<file path="config.mk">
export PLATFORM = asap7
export DESIGN_NAME = shr_serializer
export DESIGN_NICKNAME = d
export VERILOG_FILES = /design/src/rtl/shr_pkg.sv /design/src/rtl/shr_reg.sv /design/src/rtl/shr_serializer.sv
export SDC_FILE = /design/constraint.sdc
export NUM_CORES = 1
export LEC_CHECK = 0
export BUFFER_PORTS_ARGS = -buffer_cell BUFx3_ASAP7_75t_R
export CORE_UTILIZATION = 40
export CORNER = BC
export CTS_BUF_LIST = BUFx8_ASAP7_75t_R
export CTS_CLUSTER_DIAMETER = 20
export CTS_CLUSTER_SIZE = 20
export DETAILED_ROUTE_END_ITERATION = 7
export PLACE_DENSITY = 0.72
export REMOVE_ABC_BUFFERS = 1
export SLEW_MARGIN = 20
export SYNTH_ARGS = -nofsm -noshare
export SYNTH_HDL_FRONTEND = slang
export SYNTH_SLANG_ARGS = --single-unit
</file>
<file path="constraint.sdc">
# times in ps, capacitances in fF
create_clock -name clk -period 160 [get_ports clk]
set_input_delay 32 -clock clk [delete_from_list [all_inputs] [get_ports clk]]
set_output_delay 32 -clock clk [all_outputs]
set_load 2 [all_outputs]
</file>
<file path="src/rtl/shr_pkg.sv">
// Shared types and defaults for the shift-register serializer.
package shr_pkg;

  typedef enum logic [1:0] {
    IDLE  = 2'd0,
    SHIFT = 2'd1,
    DONE  = 2'd2
  } state_t;

  localparam int unsigned SHR_W = 8;

endpackage

</file>
<file path="src/rtl/shr_reg.sv">
// W-bit load / logical-shift-right register; shift takes priority over load.
module shr_reg
  import shr_pkg::*;
#(
  parameter int unsigned W = SHR_W
) (
  input  logic         clk,
  input  logic         rst,
  input  logic         ld,
  input  logic         sh,
  input  logic [W-1:0] data_in,
  output logic [W-1:0] data_out
);

  logic [W-1:0] data_q, data_d;

  always_comb begin
    data_d = data_q;
    if (sh) begin
      data_d = {1'b0, data_q[W-1:1]};
    end else if (ld) begin
      data_d = data_in;
    end
  end

  always_ff @(posedge clk) begin
    if (rst) begin
      data_q <= '0;
    end else begin
      data_q <= data_d;
    end
  end

  assign data_out = data_q;

endmodule

</file>
<file path="src/rtl/shr_serializer.sv">
// Serializes W-bit words LSB-first with a start/ready input handshake and
// valid/ready backpressure on the bit stream; pulses done after the last bit.
module shr_serializer
  import shr_pkg::*;
#(
  parameter int unsigned W = SHR_W
) (
  input  logic         clk,
  input  logic         rst,
  input  logic         start,
  input  logic [W-1:0] data_in,
  input  logic         s_ready,
  output logic         ready,
  output logic         s_out,
  output logic         s_valid,
  output logic         done
);

  localparam int unsigned CW = $clog2(W + 1);

  state_t        state_q, state_d;
  logic [CW-1:0] cnt_q, cnt_d;
  logic          ld, sh;
  logic [W-1:0]  reg_data;

  shr_reg #(.W(W)) u_reg (
    .clk      (clk),
    .rst      (rst),
    .ld       (ld),
    .sh       (sh),
    .data_in  (data_in),
    .data_out (reg_data)
  );

  always_comb begin
    state_d = state_q;
    cnt_d   = cnt_q;
    ld      = 1'b0;
    sh      = 1'b0;
    case (state_q)
      IDLE: begin
        if (start) begin
          ld      = 1'b1;
          cnt_d   = '0;
          state_d = SHIFT;
        end
      end
      SHIFT: begin
        if (s_ready) begin
          sh    = 1'b1;
          cnt_d = cnt_q + CW'(1);
          if (cnt_q == CW'(W - 1)) begin
            state_d = DONE;
          end
        end
      end
      DONE:    state_d = IDLE;
      default: state_d = IDLE;
    endcase
  end

  always_ff @(posedge clk) begin
    if (rst) begin
      state_q <= IDLE;
      cnt_q   <= '0;
    end else begin
      state_q <= state_d;
      cnt_q   <= cnt_d;
    end
  end

  assign ready   = (state_q == IDLE);
  assign s_valid = (state_q == SHIFT);
  assign s_out   = s_valid & reg_data[0];
  assign done    = (state_q == DONE);

  a_ld_sh_exclusive: assert property (@(posedge clk) disable iff (rst) !(ld && sh));
  a_cnt_range: assert property (@(posedge clk) disable iff (rst)
    (state_q == SHIFT) |-> (cnt_q <= CW'(W - 1)));
  // Zero fill means a fully shifted word leaves the register empty.
  a_reg_drained: assert property (@(posedge clk) disable iff (rst)
    (state_q == DONE) |-> (reg_data == '0));

endmodule

</file>
<file path="asap7_excerpts/config.mk">
# Excerpt of asap7/config.mk
# A value set with ?= is a default, which the design's own settings replace.
export DONT_USE_CELLS          = *x1p*_ASAP7* *xp*_ASAP7*
export DONT_USE_CELLS          += SDF* ICG*
export PLACE_DENSITY ?= 0.60
export MIN_ROUTING_LAYER       ?= M2
export MIN_CLK_ROUTING_LAYER   ?= M4
export MAX_ROUTING_LAYER       ?= M7
</file>
<file path="asap7_excerpts/tech.lef">
# Excerpt of asap7/lef/asap7_tech_1x_201209.lef
LAYER M1
  TYPE ROUTING ;
  DIRECTION VERTICAL ;
  PITCH 0.036 ;
  WIDTH 0.018 ;
END M1
LAYER M2
  TYPE ROUTING ;
  DIRECTION HORIZONTAL ;
  WIDTH 0.018 ;
  PITCH 0.045 0.036 ;
END M2
LAYER M3
  TYPE ROUTING ;
  DIRECTION VERTICAL ;
  PITCH 0.036 ;
  WIDTH 0.018 ;
END M3
LAYER M4
  TYPE ROUTING ;
  DIRECTION HORIZONTAL ;
  PITCH 0.048 ;
  WIDTH 0.024 ;
END M4
LAYER M5
  TYPE ROUTING ;
  DIRECTION VERTICAL ;
  PITCH 0.048 ;
  WIDTH 0.024 ;
END M5
LAYER M6
  TYPE ROUTING ;
  DIRECTION HORIZONTAL ;
  PITCH 0.064 ;
  WIDTH 0.032 ;
END M6
LAYER M7
  TYPE ROUTING ;
  DIRECTION VERTICAL ;
  PITCH 0.064 ;
  WIDTH 0.032 ;
  TYPE ROUTING ;
  DIRECTION VERTICAL ;
END M7
# Excerpt of asap7/lef/asap7sc7p5t_28_R_1x_220121a.lef
SITE asap7sc7p5t
  CLASS CORE ;
  SIZE 0.054 BY 0.270 ;
END asap7sc7p5t
</file>
<file path="asap7_excerpts/setRC.tcl">
# Excerpt of asap7/setRC.tcl
# Resistance in kohm and capacitance in fF, per um of wire. Final timing uses extracted values instead.
set_layer_rc -layer M2 -resistance 4.62311E-02 -capacitance 1.84542E-01
set_layer_rc -layer M3 -resistance 3.63251E-02 -capacitance 1.53955E-01
set_layer_rc -layer M4 -resistance 2.03083E-02 -capacitance 1.89434E-01
set_layer_rc -layer M5 -resistance 1.93005E-02 -capacitance 1.71593E-01
set_layer_rc -layer M6 -resistance 1.18619E-02 -capacitance 1.76146E-01
set_layer_rc -layer M7 -resistance 1.25311E-02 -capacitance 1.47030E-01
set_wire_rc -signal -resistance 3.23151E-02 -capacitance 1.73323E-01
set_wire_rc -clock -resistance 5.13971E-02 -capacitance 1.44549E-01
</file>
<file path="asap7_excerpts/cells.lib">
/* Excerpt of the cell library that the flow read, with its values unchanged. Cells: for some kinds
   of gate, the type with the most total area after synthesis. Some cells of the worst setup path
   after layout are included. Some of that path's arcs have their delay table, in full. All files
   have the units and conditions of the first. Everything else is left out. */
/* asap7/lib/NLDM/asap7sc7p5t_AO_RVT_FF_nldm_211120.lib.gz */
library (asap7sc7p5t_AO_RVT_FF_nldm_211120) {
  delay_model : table_lookup;
  capacitive_load_unit (1,ff);
  leakage_power_unit : "1pW";
  time_unit : "1ps";
  voltage_unit : "1V";
  nom_temperature : 0;
  nom_voltage : 0.77;
  operating_conditions (PVT_0P77V_0C) {
    process : 1;
    temperature : 0;
    voltage : 0.77;
  }
  cell (AO32x1_ASAP7_75t_R) {
    area : 0.11664;
    leakage_power () {
      value : 81.0493;
    }
    pin (Y) {
      direction : output;
      function : "(A1 * A2 * A3) + (B1 * B2)";
    }
    pin (A1) {
      direction : input;
      capacitance : 0.555933;
      rise_capacitance : 0.551033;
      fall_capacitance : 0.555933;
    }
    pin (A2) {
      direction : input;
      capacitance : 0.469737;
      rise_capacitance : 0.469737;
      fall_capacitance : 0.466388;
    }
    pin (A3) {
      direction : input;
      capacitance : 0.517448;
      rise_capacitance : 0.517448;
      fall_capacitance : 0.513832;
    }
    pin (B1) {
      direction : input;
      capacitance : 0.485909;
      rise_capacitance : 0.485159;
      fall_capacitance : 0.485909;
    }
    pin (B2) {
      direction : input;
      capacitance : 0.443089;
      rise_capacitance : 0.443089;
      fall_capacitance : 0.437955;
    }
  }
}
/* asap7/lib/NLDM/asap7sc7p5t_INVBUF_RVT_FF_nldm_220122.lib.gz */
library (asap7sc7p5t_INVBUF_RVT_FF_nldm_211120) {
  lu_table_template (delay_template_7x7_x1) {
    variable_1 : input_net_transition;
    variable_2 : total_output_net_capacitance;
  }
  cell (BUFx3_ASAP7_75t_R) {
    area : 0.08748;
    pin (Y) {
      direction : output;
      function : "A";
      timing () {
        related_pin : "A";
        timing_sense : positive_unate;
        timing_type : combinational;
        cell_fall (delay_template_7x7_x1) {
          index_1 ("5, 10, 20, 40, 80, 160, 320");
          index_2 ("1.44, 2.88, 5.76, 11.52, 23.04, 46.08, 92.16");
          values ( \
            "12.1753, 13.7857, 16.5021, 21.2998, 30.376, 48.2728, 83.9723", \
            "13.7892, 15.4008, 18.1104, 22.91, 31.9999, 49.9048, 85.5989", \
            "16.8735, 18.4813, 21.196, 26.0084, 35.091, 52.977, 88.6855", \
            "21.4569, 23.1935, 26.0286, 30.9357, 40.0614, 57.9568, 93.6266", \
            "27.9178, 29.7985, 32.795, 37.8172, 47.0131, 64.9496, 100.498", \
            "36.7644, 38.8452, 42.1467, 47.4446, 56.6964, 74.5096, 110.114", \
            "49.6091, 51.953, 55.6697, 61.3955, 71.0156, 88.8578, 124.479" \
          );
        }
      }
    }
    pin (A) {
      direction : input;
      capacitance : 0.693513;
      rise_capacitance : 0.693366;
      fall_capacitance : 0.693513;
    }
  }
  cell (INVx1_ASAP7_75t_R) {
    area : 0.04374;
    leakage_power () {
      value : 32.6162;
    }
    pin (Y) {
      direction : output;
      function : "!A";
    }
    pin (A) {
      direction : input;
      capacitance : 0.683716;
      rise_capacitance : 0.683678;
      fall_capacitance : 0.683716;
    }
  }
}
/* asap7/lib/NLDM/asap7sc7p5t_SIMPLE_RVT_FF_nldm_211120.lib.gz */
library (asap7sc7p5t_SIMPLE_RVT_FF_nldm_250407) {
  lu_table_template (delay_template_7x7) {
    variable_1 : input_net_transition;
    variable_2 : total_output_net_capacitance;
  }
  cell (AND3x1_ASAP7_75t_R) {
    area : 0.08748;
    cell_leakage_power : 64.4823;
    leakage_power () {
      value : 64.4823;
    }
    pin (Y) {
      direction : output;
      function : "(A * B * C)";
    }
    pin (A) {
      direction : input;
      capacitance : 0.653322;
      rise_capacitance : 0.652422;
      fall_capacitance : 0.653322;
    }
    pin (B) {
      direction : input;
      capacitance : 0.612447;
      rise_capacitance : 0.612447;
      fall_capacitance : 0.601276;
    }
    pin (C) {
      direction : input;
      capacitance : 0.645417;
      rise_capacitance : 0.645417;
      fall_capacitance : 0.633478;
    }
  }
  cell (NAND2x2_ASAP7_75t_R) {
    area : 0.1458;
    pin (Y) {
      direction : output;
      function : "(!A) + (!B)";
      timing () {
        related_pin : "B";
        timing_sense : negative_unate;
        timing_type : combinational;
        cell_rise (delay_template_7x7) {
          index_1 ("5, 10, 20, 40, 80, 160, 320");
          index_2 ("1.44, 2.88, 5.76, 11.52, 23.04, 46.08, 92.16");
          values ( \
            "6.34255, 8.44249, 12.4331, 20.1678, 35.4578, 65.9191, 126.773", \
            "7.92297, 10.0419, 14.0515, 21.8378, 37.182, 67.673, 128.519", \
            "10.1703, 12.9648, 17.418, 25.23, 40.6147, 71.1516, 132.055", \
            "13.4707, 17.103, 22.9483, 32.1045, 47.5638, 78.1597, 139.102", \
            "18.4065, 23.1983, 30.8732, 42.9056, 61.3501, 92.3147, 153.208", \
            "26.0384, 32.2279, 42.4121, 58.3301, 82.613, 119.963, 181.664", \
            "38.362, 46.5426, 59.8287, 80.7345, 113.105, 162.384, 237.035" \
          );
        }
      }
    }
    pin (A) {
      direction : input;
      capacitance : 2.09909;
      rise_capacitance : 2.09909;
      fall_capacitance : 2.03619;
    }
    pin (B) {
      direction : input;
      capacitance : 2.22176;
      rise_capacitance : 2.21795;
      fall_capacitance : 2.22176;
    }
  }
  cell (NOR2x1_ASAP7_75t_R) {
    area : 0.08748;
    cell_leakage_power : 45.8729;
    leakage_power () {
      value : 45.8729;
    }
    pin (Y) {
      direction : output;
      function : "(!A * !B)";
      timing () {
        related_pin : "B";
        timing_sense : negative_unate;
        timing_type : combinational;
        cell_fall (delay_template_7x7) {
          index_1 ("5, 10, 20, 40, 80, 160, 320");
          index_2 ("0.72, 1.44, 2.88, 5.76, 11.52, 23.04, 46.08");
          values ( \
            "5.76459, 7.58798, 11.061, 17.8188, 31.1867, 57.8425, 111.108", \
            "7.09374, 9.07232, 12.5792, 19.3799, 32.7821, 59.4597, 112.744", \
            "8.81029, 11.4265, 15.6103, 22.5113, 35.9617, 62.696, 115.993", \
            "11.1162, 14.5169, 20.0074, 28.5541, 42.3803, 69.1332, 122.453", \
            "14.1667, 18.6409, 25.8586, 37.1815, 54.4579, 82.1005, 135.469", \
            "18.2503, 24.149, 33.5791, 48.4299, 71.3225, 106.142, 161.47", \
            "23.5388, 31.4111, 43.8414, 63.4648, 93.5587, 139.744, 209.659" \
          );
        }
      }
    }
    pin (A) {
      direction : input;
      capacitance : 1.08944;
      rise_capacitance : 1.05275;
      fall_capacitance : 1.08944;
    }
    pin (B) {
      direction : input;
      capacitance : 1.10419;
      rise_capacitance : 1.10419;
      fall_capacitance : 1.10223;
    }
  }
}
/* asap7/lib/NLDM/asap7sc7p5t_SEQ_RVT_FF_nldm_220123.lib */
library (asap7sc7p5t_SEQ_RVT_FF_nldm_220123) {
  cell (DFFHQNx1_ASAP7_75t_R) {
    area : 0.2916;
    leakage_power () {
      value : 150.698;
    }
    pin (QN) {
      direction : output;
      function : "IQN";
    }
    pin (CLK) {
      direction : input;
      capacitance : 0.52201;
      rise_capacitance : 0.517449;
      fall_capacitance : 0.52201;
    }
    pin (D) {
      direction : input;
      capacitance : 0.62135;
      rise_capacitance : 0.62135;
      fall_capacitance : 0.619256;
    }
    ff (IQN,IQNN) {
      clocked_on : "CLK";
      next_state : "!D";
    }
  }
}
</file>
Use of the excerpt's cells after synthesis --
Cells by type:
- DFFHQNx1 | count 14, area of all instances 4.082 µm²
- NOR2x1 | count 13, area of all instances 1.137 µm²
- AO32x1 | count 7, area of all instances 0.816 µm²
- AND3x1 | count 5, area of all instances 0.437 µm²
- INVx1 | count 8, area of all instances 0.350 µm²
- other types (16) | count 27, area of all instances 2.829 µm²
- total | count 74, area of all instances 9.652 µm²

Cell delays on the worst setup path of the routed design --
With extracted wires. A load is pins plus wire; the timer also models wire resistance, so a delay can differ from the table's value at that load.
Start of the path: path type register to output, clock arrival at the launching flip-flop 32.0 ps
Arc by arc:
- DFFHQNx1 | pins CLK->QN, edges rise->fall, wire delay to the input 0.0 ps, input transition 9.4 ps, output load 2.10 fF, cell delay 39.7 ps
- BUFx3 | pins A->Y, edges fall->fall, wire delay to the input 0.1 ps, input transition 21.2 ps, output load 3.60 fF, cell delay 19.3 ps
- NAND2x2 | pins B->Y, edges fall->rise, wire delay to the input 0.3 ps, input transition 9.9 ps, output load 4.07 fF, cell delay 11.4 ps
- NOR2x1 | pins B->Y, edges rise->fall, wire delay to the input 0.6 ps, input transition 19.7 ps, output load 0.71 fF, cell delay 8.7 ps
- BUFx3 | pins A->Y, edges fall->fall, wire delay to the input 0.0 ps, input transition 11.5 ps, output load 2.18 fF, cell delay 15.0 ps
End of the path: arrival 127.3 ps, data required time 128.0 ps, slack 0.7 ps

==> results.json <==
{
  "yosys.cell_count.top_type": "DFFHQNx1_ASAP7_75t_R",
  "dr_total_vias": 761,
  "antenna_cells": 0,
  "detail_route.wirelength_um": 173,
  "globalRouteTotalUtil_pct": 4.787,
  "worst-slew-pin-transition_ps": 47.57,
  "min_period_over_period_pct": 99.59,
  "m3_length_um": 78,
  "grt_pass1_vias": 750,
  "drt_first_pass_iters": 2,
  "crit_fanout": 4,
  "commonest_cells_post_synth": "DFFHQNx1_ASAP7_75t_R (14), NOR2x1_ASAP7_75t_R (13), AO21x1_ASAP7_75t_R (9)",
  "final_nets": 112,
  "post_route_cells_drive_above_1_share_pct": 39.39,
  "overflow": 0,
  "placement.io_buffers": 15,
  "area_delta_synth_final_pct": 37.01,
  "placeableCoreArea_um2": 22.31,
  "worst-endpoint-arrival_ps": 127,
  "holdPathStages": 3,
  "final.min_clock_period_ps": 159.3,
  "area_enclosed_by_the_die_boundary_um2": 47.78,
  "timing.reg2reg.setup_slack_ps": 16,
  "path_clk_slew_ps": 10,
  "netlist.top_cell.by_area": "DFFHQNx1_ASAP7_75t_R",
  "clock-sinks": 14,
  "static_leakage_nw": 8.412,
  "post_synth_instance_area_um2": 9.652,
  "power_density_nw_per_um2": 27240,
  "route.detailed.vias_per_inst": 5.722,
  "drt_first_iter_violations": 19,
  "crit_path_cells": "BUFx3 -> NAND2x2 -> NOR2x1 -> BUFx3",
  "required_ps": 128,
  "final_antenna_net_count": 0,
  "cell_count_after_placement": 125,
  "die_height_um": 6.912,
  "clock_skew_after_layout_ps": 0.5511,
  "worstSetupPathType": "flip-flop to output port",
  "detailroute.wirelength.m4_um": 10,
  "placementRows": 17,
  "r2r_end": "u_reg.data_out[0]",
  "post_drt_wl_per_cell_um": 1.301,
  "rsz_0062_raised_after_global_routing": "true",
  "ioPinCount": 16,
  "clock-root-buffer": "BUFx8_ASAP7_75t_R",
  "ys_seq_elements": 14,
  "reg2regPathDepth": 5,
  "initial_cell_density_of_the_core_pct": 43.27,
  "seq_area_frac_synth_pct": 42.30,
  "cts_buffer_depth": 2,
  "grt_first_pass_wirelength_um": 303,
  "yosysWarningCount": 1,
  "netlist.area_leader.share_pct": 42.30,
  "design_area_um2": 13.22,
  "timing.hold.worst.start": "data_in[2]",
  "synth_top_cells_by_area": "DFFHQNx1_ASAP7_75t_R (42%), NOR2x1_ASAP7_75t_R (12%), AO32x1_ASAP7_75t_R (8.5%), AO21x1_ASAP7_75t_R (8.2%), AND3x1_ASAP7_75t_R (4.5%)",
  "insertion_delay_ps": 33,
  "wirelength_m2_um": 71,
  "finalNonFillerCells": 133,
  "yosys.cell_types.count": 21,
  "fp.dieW_um": 6.912,
  "tritoncts.num_buffers": 3,
  "drc_errors": 0,
  "detailed_placement_wirelength_estimate_um": 127.3,
  "place_congestion": 0.4582,
  "cts-hold-fix-buffers": 0,
  "cts_max_level": 1,
  "final-setup-viol-count": 0,
  "timing.critical_path.to_type": "output port",
  "critPathMostFrequentCell": "BUFx3_ASAP7_75t_R",
  "drv_cap": 0,
  "hold_end": "u_reg.data_out[2]",
  "outcome": "finished, final reports clean",
  "ir_drop_mv": 13.29,
  "post_synth.cell_area_avg_um2": 0.1304,
  "synth_top_flop_cell": "DFFHQNx1_ASAP7_75t_R",
  "finalHoldViolCount": 0,
  "final_max_slew_viols": 0,
  "netlist_instances": 74,
  "worstSetupStartpointType": "flip-flop",
  "synthArstFlopShare_pct": 0,
  "grt_start_max_net_pins": 12,
  "dpl_cell_area_um2": 12.10,
  "hp-class": "input port to flip-flop",
  "tritoncts": "built",
  "rr_startpoint": "state_q[0]",
  "cp_slowest_cell": "DFFHQNx1_ASAP7_75t_R",
  "fmax_mhz": 6276,
  "maxSlewHeadroom_pct": 85.13,
  "slowest_delay_ps": 40
}
==> layer usage <==
layer / vias to the layer above / global-route usage [%] / share of wire, %
M1: 309 / - / -
M2: 402 / 10.47 / 41
M3: 40 / 8.583 / 45
M4: 10 / 0.9434 / 5.8
M5: 0 / 3.590 / 6.4
M6: 0 / 0 / 0
M7: - / 0 / 0
==> what timing repair did <==
item	CTS	global route
setup endpoints to repair	2	2
resized for setup	1	1
pin swaps	1	1
setup buffers	3	1
==> power by group <==
part	total, mW	internal (mW)	switching [mW]
clock network	0.159	0.113	0.0464
logic	0.0553	0.0293	0.0260
registers	0.146	0.142	0.00374
==> cell families (layout without fill, tap and decap cells) <==
kind of cell	Yosys count	in the layout	share of synthesized area (%)
AO/OA/AOI/OAI	19	19	19.94
AND/OR/NAND/NOR	29	29	29.46
flip-flops	14	14	42.30
buffers and inverters	11	36	6.647
XOR/XNOR	1	1	1.662
==> worst max-delay path by stage <==
stage / start / end / slack, ps
floorplan: state_q[1] / u_reg.data_out[7] / 7
global placement: cnt_q[2] / cnt_q[3] / 15
detailed placement: cnt_q[2] / cnt_q[3] / 13
CTS: state_q[1] / s_valid / -0.5
global route: state_q[1] / s_out / -4
finish: state_q[1] / s_out / 0.7
==> cells in the final DEF, fill, tap and decap left out, drive strengths merged <==
cell type | Yosys | routed
OA211 | 1 | 1
AND5 | 1 | 1
AO32 | 7 | 7
BUF | 3 | 28
OR5 | 1 | 1
INV | 8 | 8
OA21 | 1 | 1
OR3 | 1 | 1
AND3 | 6 | 6
XOR2 | 1 | 1
DFFHQN | 14 | 14
AND2 | 3 | 3
AO21 | 10 | 10
NAND2 | 2 | 2
OR4 | 1 | 1
NOR2 | 14 | 14
==> critical path: cells and delay by family (launching register included) <==
family | cells | cell delay, ps
buf+inv | 2 | 34
flops | 1 | 40
simple gates | 2 | 20
==> sequential cells by signal (all words and copies together) (netlist names) <==
register / flops
u_reg.data_out: 8
cnt_q: 4
state_q: 2
==> through the flow <==
step / hold slack, ps / setup WS, ps / TNS [ps] / util (%) / total power [mW]
global route: 25.40 / -3.537 / -4.091 / 59.28 / 0.3674
finish: 25.75 / 0.6525 / 0 / 59.28 / 0.3602
detailed placement: 48.30 / 13.02 / 0 / 54.25 / 0.1999
global placement: 47.46 / 15.13 / 0 / 54.25 / 0.1997
floorplan: 39.48 / 6.645 / 0 / - / 0.1796
CTS: 25.54 / -0.5150 / -0.5150 / 58.82 / 0.3596
==> layout make-up <==
class | count | area, µm²
clock buffer | 4 | 0.6998
multi-input combinational | 49 | 4.986
fill | 105 | 9.083
tap | 34 | 0.9914
timing repair buffer | 24 | 2.100
sequential | 14 | 4.082
inverter | 8 | 0.3645
Power figures use the tool's default switching activity.
